### src/rtl/force_release_pipe_array.sv
// Array of independent registered delay pipes with per-channel edge-triggered force/release
// overrides, a global release, and a saturating count of accepted force events.
module force_release_pipe_array #(
    parameter int NUM_CH     = 8,
    parameter int DATA_W     = 1,
    parameter int DEPTH      = 8,
    parameter int FORCE_MODE = 0,
    parameter int CNT_W      = 16
) (
    input  logic                       clk,
    input  logic                       rst_n,
    input  logic [NUM_CH*DATA_W-1:0]   i_a,
    input  logic [NUM_CH-1:0]          en,
    input  logic [NUM_CH*DATA_W-1:0]   force_val,
    input  logic                       release_all,
    output logic [NUM_CH*DATA_W-1:0]   o_a,
    output logic [NUM_CH-1:0]          force_active,
    output logic [CNT_W-1:0]           force_cnt
);

    localparam int POP_W = $clog2(NUM_CH + 1);
    localparam int EXT_W = CNT_W + POP_W;

    logic [NUM_CH-1:0] en_q;
    logic [NUM_CH-1:0] forced_q;
    logic [NUM_CH-1:0] forced_d;
    logic [NUM_CH-1:0] rise;
    logic [NUM_CH-1:0] fall;
    logic [NUM_CH-1:0] accept;
    logic [CNT_W-1:0]  force_cnt_q;
    logic [CNT_W-1:0]  force_cnt_d;
    logic [POP_W-1:0]  pop;
    logic [EXT_W-1:0]  cnt_sum;

    assign rise   = en & ~en_q;
    assign fall   = ~en & en_q;
    // release_all masks a coincident rise, so that edge is lost rather than deferred
    assign accept = rise & ~{NUM_CH{release_all}};

    always_comb begin
        forced_d = forced_q;
        for (int c = 0; c < NUM_CH; c++) begin
            if (release_all || fall[c]) begin
                forced_d[c] = 1'b0;
            end else if (rise[c]) begin
                forced_d[c] = 1'b1;
            end
        end
    end

    always_comb begin
        pop = '0;
        for (int c = 0; c < NUM_CH; c++) begin
            pop = pop + POP_W'(accept[c]);
        end
        cnt_sum = EXT_W'(force_cnt_q) + EXT_W'(pop);
        if (|cnt_sum[EXT_W-1:CNT_W]) begin
            force_cnt_d = '1;
        end else begin
            force_cnt_d = cnt_sum[CNT_W-1:0];
        end
    end

    always_ff @(posedge clk or negedge rst_n) begin
        if (!rst_n) begin
            en_q        <= '0;
            forced_q    <= '0;
            force_cnt_q <= '0;
        end else begin
            en_q        <= en;
            forced_q    <= forced_d;
            force_cnt_q <= force_cnt_d;
        end
    end

    assign force_active = forced_q;
    assign force_cnt    = force_cnt_q;

    for (genvar gi = 0; gi < NUM_CH; gi++) begin : g_ch
        logic [DATA_W-1:0] fval_q;
        logic [DATA_W-1:0] stage_q [DEPTH];
        logic [DATA_W-1:0] in0;
        logic [DATA_W-1:0] pipe_out;

        always_ff @(posedge clk or negedge rst_n) begin
            if (!rst_n) begin
                fval_q <= '0;
                for (int k = 0; k < DEPTH; k++) begin
                    stage_q[k] <= '0;
                end
            end else begin
                if (accept[gi]) begin
                    fval_q <= force_val[gi*DATA_W +: DATA_W];
                end
                stage_q[0] <= in0;
                for (int k = 1; k < DEPTH; k++) begin
                    stage_q[k] <= stage_q[k-1];
                end
            end
        end

        assign pipe_out = stage_q[DEPTH-1];

        // Mode 1 injects the override at the head so it travels the pipe; mode 0 muxes the tail
        if (FORCE_MODE == 1) begin : g_in_force
            assign in0                       = forced_q[gi] ? fval_q : i_a[gi*DATA_W +: DATA_W];
            assign o_a[gi*DATA_W +: DATA_W]  = pipe_out;
        end else begin : g_out_force
            assign in0                       = i_a[gi*DATA_W +: DATA_W];
            assign o_a[gi*DATA_W +: DATA_W]  = forced_q[gi] ? fval_q : pipe_out;
        end
    end

endmodule
### config.mk
export PLATFORM = ihp-sg13g2
export DESIGN_NAME = force_release_pipe_array
export DESIGN_NICKNAME = d
export VERILOG_FILES = /design/src/rtl/force_release_pipe_array.sv
export SDC_FILE = /design/constraint.sdc
export NUM_CORES = 1
export LEC_CHECK = 0
export BUFFER_PORTS_ARGS = -buffer_cell sg13g2_buf_2
export CAP_MARGIN = 10
export CORE_MARGIN = 24
export CORE_UTILIZATION = 55
export CTS_CLUSTER_DIAMETER = 80
export DETAILED_ROUTE_END_ITERATION = 8
export PLACE_DENSITY = 0.82
export SYNTH_ARGS = -nofsm -noshare
export SYNTH_HDL_FRONTEND = slang
export SYNTH_SLANG_ARGS = --single-unit
### constraint.sdc
create_clock -name clk -period 2.5 [get_ports clk]
set_input_delay 0.5 -clock clk [delete_from_list [all_inputs] [get_ports clk]]
set_output_delay 0.5 -clock clk [all_outputs]
set_load 0.05 [all_outputs]
==> results of run 1 <==
power by group through the flow:
stage	clock (mW)	sequential, mW	combinational, mW
after floorplan	0	2.55	0.273
after global placement	0	2.46	0.502
after detailed placement	0	2.47	0.516
after CTS	0.898	2.45	0.521
after global routing	0.962	2.46	0.562
final	0.875	2.44	0.519
cell families after synthesis:
logic type	after synthesis
AO/OA/AOI/OAI	49
XOR/XNOR	13
buffers and inverters	24
flip-flops	104
multiplexers	25
AND/OR/NAND/NOR	86
worst max-delay path: stages:
cell      delay (ns)
buf_2           0.07
nor2b_1         0.15
xnor2_1         0.13
buf_1           0.14
mux2_2          0.19
a221oi_1        0.15
o21ai_1         0.11
xnor2_1         0.17
nand3_1         0.13
o21ai_1         0.11
buf_2           0.14
buf_1           0.17
and2_1          0.14
a21oi_1         0.07
final timing paths:
| path | start | to |
|---|---|---|
| min reg2reg | g_ch[2].stage_q[4]$_DFF_PN0_ | g_ch[2].stage_q[3]$_DFF_PN0_ |
| min in group asynchronous | rst_n | g_ch[5].stage_q[3]$_DFF_PN0_ |
| min | g_ch[2].stage_q[4]$_DFF_PN0_ | g_ch[2].stage_q[3]$_DFF_PN0_ |
| max reg2reg | en_q[0]$_DFF_PN0_ | force_cnt[4]$_DFF_PN0_ |
| max in group asynchronous | rst_n | en_q[1]$_DFF_PN0_ |
| max | en[0] | force_cnt[4]$_DFF_PN0_ |
layer usage:
metal | wire length (µm) | share of wire | GRT usage
Metal5 | 4 | 0.00038 | 0
Metal4 | 224 | 0.022 | 0.00190
Metal2 | 5690 | 0.55 | 0.141
Metal3 | 4490 | 0.43 | 0.0890
cells in the final DEF (no fill, tap or decap), drive strengths merged:
master / instances
a221oi: 2
and2: 7
a21o: 1
or4: 2
nand4: 5
a21oi: 26
nand2: 22
nor2: 22
nor2b: 5
and4: 1
xnor2: 11
nor3: 3
dfrbpq: 104
inv: 27
xor2: 2
a22oi: 2
nand2b: 7
nand3: 5
mux2: 25
nor4: 1
or2: 1
o21ai: 18
buf: 98
and3: 5
sequential cells by signal, summed over array words and instances (netlist names):
register,flops
en_q,8
force_active,8
force_cnt,16
g_ch.fval_q,8
g_ch.pipe_out,8
g_ch.stage_q,56
through the flow:
| stage | power (mW) | cells | hold WS (ns) | utilization |
|---|---|---|---|---|
| floorplan | 2.82 | 301 | 0.184 | - |
| global placement | 2.96 | 377 | 0.184 | 0.622 |
| detailed placement | 2.98 | 377 | 0.184 | 0.622 |
| CTS | 3.87 | 402 | 0.189 | 0.657 |
| global route | 3.98 | 402 | 0.191 | 0.657 |
| finish | 3.84 | 402 | 0.189 | 0.657 |
area by class of cell:
type	instances	area, µm²
flip-flops and latches	104	5090
fillers	558	4280
clock inverters	8	43.5
clock buffers	17	392
multi-input cells	173	1860
inverters	19	105
repair buffers	81	695
==> results.py, run 1 <==
metrics = {
    "global_route": {
        "grt_pass1_vias": 2496,
        "grt_antenna_before_repair": 0,
        "grt_pass1_wl_um": 16500,
        "track_usage": 0.0564,
        "grt-ovfl-total": 0,
        "grt_max_degree": 17,
    },
    "run_status": {
        "violations": "max-fanout violations",
        "status": "complete, but fails checks",
    },
    "power": {
        "power.density_mw_per_mm2": 469,
        "p_int_mw": 3.06,
        "p_sw_mw": 0.781,
        "clock_power_share": 0.228,
        "pwr-share-seq": 0.637,
        "p_sw_frac": 0.204,
        "ir_drop_mv": 5.60,
        "pwr-share-comb": 0.135,
        "p_leak_nw": 325,
    },
    "critical_path": {
        "ff2ff_setup_slack_ns": 0.40,
        "crit_path_start_kind": "input pin",
        "end_kind": "register",
        "reg2reg_depth": 13,
        "worst-path-max-fanout": 8,
        "arrival_ns": 2.39,
        "path_class": "input pin to register",
        "cp.required_ns": 2.71,
    },
    "floorplanning": {
        "die_area_mm2": 0.0262,
        "die_w_um": 162,
        "core-area_mm2": 0.0125,
        "start_util": 0.572,
        "ios": 59,
        "dieHeight_um": 162,
        "row_count": 29,
        "num_tap_cells": 0,
    },
    "placement": {
        "dp_worst_setup_slack_ns": 0.0214,
        "io_buffers": 58,
        "place.gp.congestion": 0.532,
        "place_area_mm2": 0.00775,
        "place.detailed.hpwl_um": 7940,
    },
    "clocking": {
        "htreeDepth": 4,
        "path_clk_slew_ns": 0.04,
        "tritoncts": "done",
        "ctsResizeCount": 0,
        "cts_setup_buffers": 0,
        "cts-root-buf": "buf_4",
        "numCtsBuffers": 17,
        "insertion_delay_ns": 0.33,
        "cts.sinks": 104,
        "holdBufCountCts": 0,
        "clk_path_buf_depth": 2,
    },
    "sta": {
        "relSlewSlack": 0.861,
        "max_freq_mhz": 460,
        "worstMarginPinSlew_ns": 0.349,
        "layout_min_cycle_time_ns": 2.17,
        "hold_viol": 0,
        "finalSetupTns_ns": 0,
        "skew_ns": 0.00430,
        "fin_ws_ns": 0.325,
        "setup_viol": 0,
        "slew_viol_final": 0,
        "rsz0062_at_grt": "no",
        "post-route-period-util": 0.870,
        "drv_fanout": 1,
    },
    "logic_synthesis": {
        "yosysSeqAreaShare": 0.715,
        "avgSynthCellArea_um2": 23.7,
        "yosys.area_share.simple": 0.105,
        "synth_cells": 301,
        "yosys-top-cells-count": "dfrbpq_1, a21oi_1, mux2_1, nand2_1, nor2_1",
        "synth-xor-area-share": 0.0265,
        "synth-compound-area-share": 0.0649,
        "syn_nets": 328,
        "syn_area_mm2": 0.00713,
        "yosysMostFrequentCell": "dfrbpq_1",
        "synth.distinct_cells": 30,
        "synth-seq-cells": 104,
        "yosysTopAreaCellShare": 0.715,
        "synth_mux_area_frac": 0.0644,
        "yosys_most_used_dff": "dfrbpq_1",
        "synth_comb_area_leader": "simple AND/OR/NAND/NOR gates",
        "synth-warning-count": 1,
        "synth_top_area_cell": "dfrbpq_1",
        "ys_top_cells_by_area": "dfrbpq_1, mux2_1, a21oi_1",
    },
    "finish": {
        "final_nets": 423,
        "layout-drive-gt1-share": 0.201,
        "area_delta_synth_final_pct": 14.9,
        "final_area_mm2": 0.00819,
        "antenna_cells": 0,
    },
    "hold_path": {
        "hold_path_class": "register to register",
        "whs_path_depth": 0,
    },
    "routing": {
        "first_pass_iters": 4,
        "first_iter_violations": 116,
        "antenna_left": 0,
        "routedWlPerCell_um": 25.9,
        "viasPerCell": 5.92,
        "totalWireLength_um": 10400,
        "drc": 0,
        "route.vias.total": 2379,
    },
    "run": {
        "drv_cap": 0,
    },
}
Note: power is estimated with default switching activity, not from simulation.
==> run 2: changes to the inputs <==
- ABC_AREA: unset -> 1
- PLACE_DENSITY: 0.82 -> 0.83
==> run 2 against run 1 <==
Against the previous run: the flow finishes with violations (max-fanout violations, negative setup slack); wire length rose by 3.0%; first-iteration DRC count rose by 41%; via count rose by 3.6%; sequential share of layout area fell by 2.4 points; count of clock-buffer cells in the layout did not move; register-to-register slack got worse by 0.52 ns; synthesized cell count fell by 6.6%; cell count rose by 12%; critical endpoint is now force_cnt[7]$_DFF_PN0_.
==> results.py, run 2 <==
metrics = {
    "sta": {
        "slew_viol_final": 0,
        "fin_ws_ns": -0.151,
        "setup_viol": 16,
        "drv_fanout": 1,
        "post-route-period-util": 1.06,
        "layout_min_cycle_time_ns": 2.65,
        "hold_viol": 0,
        "hold_slack_ns": 0.191,
        "max_freq_mhz": 377,
        "relSlewSlack": 0.906,
        "worstMarginPinSlew_ns": 0.236,
        "rsz0062_at_grt": "yes",
        "skew_ns": 0.00708,
    },
    "global_route": {
        "grt_max_degree": 17,
        "grt_pass1_wl_um": 16400,
        "grt-ovfl-total": 0,
        "grt_antenna_before_repair": 0,
        "grt_pass1_vias": 2466,
        "track_usage": 0.0567,
    },
    "logic_synthesis": {
        "synth-xor-area-share": 0.0233,
        "yosys-top-cells-count": "dfrbpq_1, inv_1, nand3_1, nand2_1, mux2_1",
        "yosysTopAreaCellShare": 0.744,
        "yosysMostFrequentCell": "dfrbpq_1",
        "synth-warning-count": 1,
        "synth.distinct_cells": 22,
        "yosys.area_share.simple": 0.104,
        "yosys_most_used_dff": "dfrbpq_1",
        "synth-seq-cells": 104,
        "ys_top_cells_by_area": "dfrbpq_1, mux2_1, nand3_1",
        "syn_nets": 308,
        "yosysSeqAreaShare": 0.744,
        "synth_comb_area_leader": "simple AND/OR/NAND/NOR gates",
        "synth-compound-area-share": 0.0419,
        "synth_top_area_cell": "dfrbpq_1",
        "synth_cells": 281,
        "synth_mux_area_frac": 0.0424,
        "avgSynthCellArea_um2": 24.4,
        "syn_area_mm2": 0.00684,
    },
    "finish": {
        "regMostFlops": "g_ch.stage_q",
        "final_nets": 473,
        "largest_reg_flops": 56,
        "layout_commonest_cell": "dfrbpq_1",
        "antenna_cells": 0,
        "layout-drive-gt1-share": 0.246,
        "finish.utilization": 0.723,
        "fillers": 478,
        "layout_common_cells": "dfrbpq_1, buf_1, buf_2, inv_1, nand3_1",
        "area_delta_synth_final_pct": 24.5,
    },
    "power": {
        "power.density_mw_per_mm2": 459,
        "ir_drop_mv": 4.24,
        "p_total_mw": 3.91,
        "p_leak_nw": 272,
    },
    "routing": {
        "first_iter_violations": 164,
        "wl_metal4_um": 354,
        "antenna_left": 0,
        "routedWlPerCell_um": 23.7,
        "wl_metal3_um": 4630,
        "wl_metal2_um": 5740,
        "route.vias.total": 2465,
        "drc": 0,
        "first_pass_iters": 4,
        "totalWireLength_um": 10700,
        "viasPerCell": 5.45,
    },
    "hold_path": {
        "hold_path_class": "register to register",
    },
    "clocking": {
        "htreeDepth": 4,
        "clk_path_buf_depth": 2,
        "cts-root-buf": "buf_4",
        "cts.sinks": 104,
        "numCtsBuffers": 17,
        "holdBufCountCts": 0,
        "tritoncts": "done",
        "insertion_delay_ns": 0.33,
        "path_clk_slew_ns": 0.04,
    },
    "critical_path": {
        "path_class": "input pin to register",
        "worst-path-max-fanout": 8,
        "cp_slowest_stage_delay_ns": 0.18,
        "cpMostUsedCell": "nand3_1",
        "critical_path.slowest_cell": "nor3_2",
        "arrival_ns": 2.86,
        "crit_path_start_kind": "input pin",
        "end_kind": "register",
        "cp.required_ns": 2.70,
    },
    "floorplanning": {
        "start_util": 0.581,
        "core-area_mm2": 0.0118,
        "die_w_um": 160,
        "die_area_mm2": 0.0255,
        "num_tap_cells": 0,
        "row_count": 28,
        "dieHeight_um": 160,
        "ios": 59,
    },
    "placement": {
        "place.detailed.hpwl_um": 7690,
        "io_buffers": 58,
        "place.gp.congestion": 0.532,
    },
    "run_status": {
        "violations": "max-fanout violations, negative setup slack",
        "status": "complete, but fails checks",
    },
    "run": {
        "drv_cap": 0,
    },
}
-- run 2: critical path, delay by kind of cell --
family | cells | cell delay (ns)
simple gates | 17 | 1.62
buf+inv | 6 | 0.48
compound gates | 3 | 0.25
-- run 2: final cells by class --
cell class                      count  area [µm²]  share of cell area
Clock buffer                       17         392              0.0460
Clock inverter                      8        43.5             0.00511
Inverter                           37         238              0.0279
Multi-Input combinational cell    138        1470               0.173
Sequential cell                   104        5090               0.598
Timing Repair Buffer              148        1280               0.150
-- run 2: timing repair --
item / in CTS / in global routing
endpoints found under the hold margin: 0 / 0
setup buffers: 18 / 20
resized for setup: 3 / 10
pin swaps: 8 / 20
endpoints found under the setup margin: 16 / 16
-- run 2: metal layers --
metal,part of all wire,global-route usage
Metal5,0,0
Metal4,0.033,0
Metal3,0.43,0.0886
Metal2,0.54,0.144
-- run 2: worst paths after layout --
kind | start | end | slack, ns | depth (start not counted)
max in group asynchronous | rst_n | en_q[1]$_DFF_PN0_ | 1.47 | 4
max | en[0] | force_cnt[7]$_DFF_PN0_ | -0.15 | 26
min | g_ch[5].stage_q[3]$_DFF_PN0_ | g_ch[5].stage_q[2]$_DFF_PN0_ | 0.19 | 0
max reg2reg | force_cnt[0]$_DFF_PN0_ | force_cnt[7]$_DFF_PN0_ | -0.12 | 23
min reg2reg | g_ch[5].stage_q[3]$_DFF_PN0_ | g_ch[5].stage_q[2]$_DFF_PN0_ | 0.19 | 0
min in group asynchronous | rst_n | g_ch[6].stage_q[7]$_DFF_PN0_ | 0.39 | 1
-- run 2: cells by family after synthesis --
logic type             count (synthesis)
flip-flops                           104
AO/OA/AOI/OAI                         31
XOR/XNOR                              11
multiplexers                          16
AND/OR/NAND/NOR                       80
buffers and inverters                 39
-- run 2: power by group --
group / internal (mW) / switching (mW)
sequential: 2.39 / 0.0559
clock: 0.492 / 0.379
combinational: 0.233 / 0.362
-- run 2: stage by stage --
| step | setup slack, ns | TNS, ns | instance area, µm² | instances |
|---|---|---|---|---|
| 3_5_place_dp | -0.496 | -7.16 | 7720 | 391 |
| 5_1_grt | -0.307 | -4.41 | 8520 | 452 |
| 6_report | -0.151 | -1.92 | 8520 | 452 |
| 4_1_cts | 0.00298 | 0 | 8300 | 434 |
| 3_3_place_gp | -0.293 | -4.24 | 7720 | 391 |
| 2_1_floorplan | -0.187 | -2.39 | 6850 | 281 |
==> run 3: changes to the inputs <==
- CORE_UTILIZATION: 55 -> 45
- PLACE_DENSITY: 0.83 -> 0.7
==> run 3 against run 2 <==
Against the previous run: the run ends with max-fanout violations unresolved; cell count is 5.1% lower; largest cell class unchanged; critical path type unchanged; sequential power hardly changed; fmax is 9.3% higher; utilization is 14 points lower; largest power group unchanged; flip-flop and latch count stayed put; non-clock buffer count is 23 lower; design area is 2.1% lower; global-route usage is 0.92 points lower.
==> results.py, run 3 (synthesis gave the netlist of run 2 again) <==
metrics = {
    "critical_path": {
        "reg2reg_depth": 22,
        "end_kind": "register",
        "ff2ff_setup_slack_ns": 0.13,
        "worst-path-max-fanout": 4,
        "path_class": "input pin to register",
        "crit_chain": "buf_2 -> inv_16 -> nand3_1 -> nand2_2 -> nand2_2 -> nand3_1 -> nand3_1 -> nand3_1 -> nand3_1 -> nand3_1 -> a21oi_2 -> o21ai_1 -> nand2_2 -> nand2_2 -> nand2_2 -> nand2_2 -> nand3_1 -> nor3_2 -> nand3_1 -> nor3_2 -> buf_2 -> xnor2_1 -> nand2_1",
        "cp.required_ns": 2.72,
        "cpMostUsedCell": "nand3_1",
        "critical_path.slowest_cell": "nand3_1",
        "arrival_ns": 2.64,
        "cp_slowest_stage_delay_ns": 0.16,
        "crit_path_start_kind": "input pin",
    },
    "sta": {
        "worstMarginPinSlew_ns": 0.237,
        "max_freq_mhz": 412,
        "finalSetupTns_ns": 0,
        "drv_fanout": 1,
        "skew_ns": 0.00401,
        "post-route-period-util": 0.970,
        "relSlewSlack": 0.906,
        "layout_min_cycle_time_ns": 2.42,
        "rsz0062_at_grt": "yes",
        "hold_viol": 0,
        "setup_viol": 0,
        "slew_viol_final": 0,
    },
    "global_route": {
        "grt-ovfl-total": 0,
        "grt_pass1_wl_um": 15400,
        "grt_pass1_vias": 2448,
        "grt_max_degree": 17,
        "track_usage": 0.0475,
        "grt_antenna_before_repair": 0,
    },
    "finish": {
        "area_delta_synth_final_pct": 21.9,
        "antenna_cells": 0,
        "layout_commonest_cell": "dfrbpq_1",
        "stdcell_count": 429,
        "largest_reg_flops": 56,
        "regMostFlops": "g_ch.stage_q",
        "layout_common_cells": "dfrbpq_1, buf_1, buf_2, inv_1, nand3_1",
        "layout-drive-gt1-share": 0.254,
        "finish.utilization": 0.579,
        "final_nets": 450,
    },
    "routing": {
        "wl_metal3_um": 4280,
        "viasPerCell": 5.19,
        "antenna_left": 0,
        "totalWireLength_um": 9760,
        "first_pass_iters": 4,
        "wl_metal2_um": 5470,
        "drc": 0,
        "dr.max_layer_used": "Metal4",
        "routedWlPerCell_um": 22.8,
        "route.vias.total": 2225,
        "first_iter_violations": 73,
        "wl_metal4_um": 16,
    },
    "power": {
        "ir_drop_mv": 7.58,
        "power.density_mw_per_mm2": 461,
        "p_leak_nw": 434,
        "p_total_mw": 3.85,
    },
    "run": {
        "drv_cap": 0,
    },
    "clocking": {
        "insertion_delay_ns": 0.34,
        "htreeDepth": 4,
        "holdBufCountCts": 0,
        "path_clk_slew_ns": 0.04,
        "clk_path_buf_depth": 2,
        "tritoncts": "done",
        "cts.sinks": 104,
        "numCtsBuffers": 17,
        "cts-root-buf": "buf_4",
    },
    "floorplanning": {
        "num_tap_cells": 0,
        "start_util": 0.475,
        "row_count": 31,
        "die_area_mm2": 0.0294,
        "die_w_um": 171,
        "dieHeight_um": 171,
        "core-area_mm2": 0.0144,
        "ios": 59,
    },
    "run_status": {
        "violations": "max-fanout violations",
        "status": "complete, but fails checks",
    },
    "placement": {
        "place.gp.congestion": 0.496,
        "place.detailed.hpwl_um": 7610,
        "io_buffers": 58,
        "dpl.cell_count": 398,
    },
    "hold_path": {
        "whs_path_depth": 0,
        "hold_path_class": "register to register",
    },
}
[run 3: changes by cell type in the layout (fill, tap and decap cells not counted), sizes merged]
cell,previous run,this run
buf,165,142
[run 3: critical path, delay by kind of cell]
kind	cells	cell delay, ns
compound gates	2	0.22
xor+xnor	1	0.09
buf+inv	3	0.29
simple gates	17	1.56
[run 3: timing repair]
item	4_1_cts	5_1_grt
setup buffers	0	6
resized for setup	0	15
endpoints found under the setup margin	0	16
[run 3: layer usage]
layer   vias to the layer above  track usage
Metal5                        -            0
Metal4                        0            0
Metal3                        4       0.0768
Metal2                      937        0.117
Metal1                     1284            -
[run 3: worst paths after layout]
| path | from | end |
|---|---|---|
| setup / recovery | release_all | force_cnt[12]$_DFF_PN0_ |
| hold / removal | g_ch[7].stage_q[5]$_DFF_PN0_ | g_ch[7].stage_q[4]$_DFF_PN0_ |
| setup reg to reg | en_q[0]$_DFF_PN0_ | force_cnt[12]$_DFF_PN0_ |
| hold reg to reg | g_ch[7].stage_q[5]$_DFF_PN0_ | g_ch[7].stage_q[4]$_DFF_PN0_ |
| max in group asynchronous | rst_n | g_ch[2].stage_q[4]$_DFF_PN0_ |
| min in group asynchronous | rst_n | force_cnt[15]$_DFF_PN0_ |
[run 3: area by class of cell]
type	instances	area [µm²]
fillers	733	6060
flip-flops and latches	104	5090
multi-input cells	138	1480
repair buffers	125	1090
clock buffers	17	392
inverters	37	245
clock inverters	8	43.5
[run 3: metrics by stage]
| stage | area (µm²) | hold slack [ns] | worst slack, ns |
|---|---|---|---|
| 2_1_floorplan | 6850 | 0.184 | -0.187 |
| 3_3_place_gp | 7760 | 0.184 | -0.217 |
| 3_5_place_dp | 7760 | 0.184 | -0.308 |
| 4_1_cts | 8190 | 0.191 | 0.0459 |
| 5_1_grt | 8340 | 0.194 | -0.104 |
| 6_report | 8340 | 0.192 | 0.0755 |
[run 3: power breakdown]
group	switching [mW]	internal (mW)
sequential	0.0513	2.39
combinational	0.327	0.209
clock	0.380	0.492
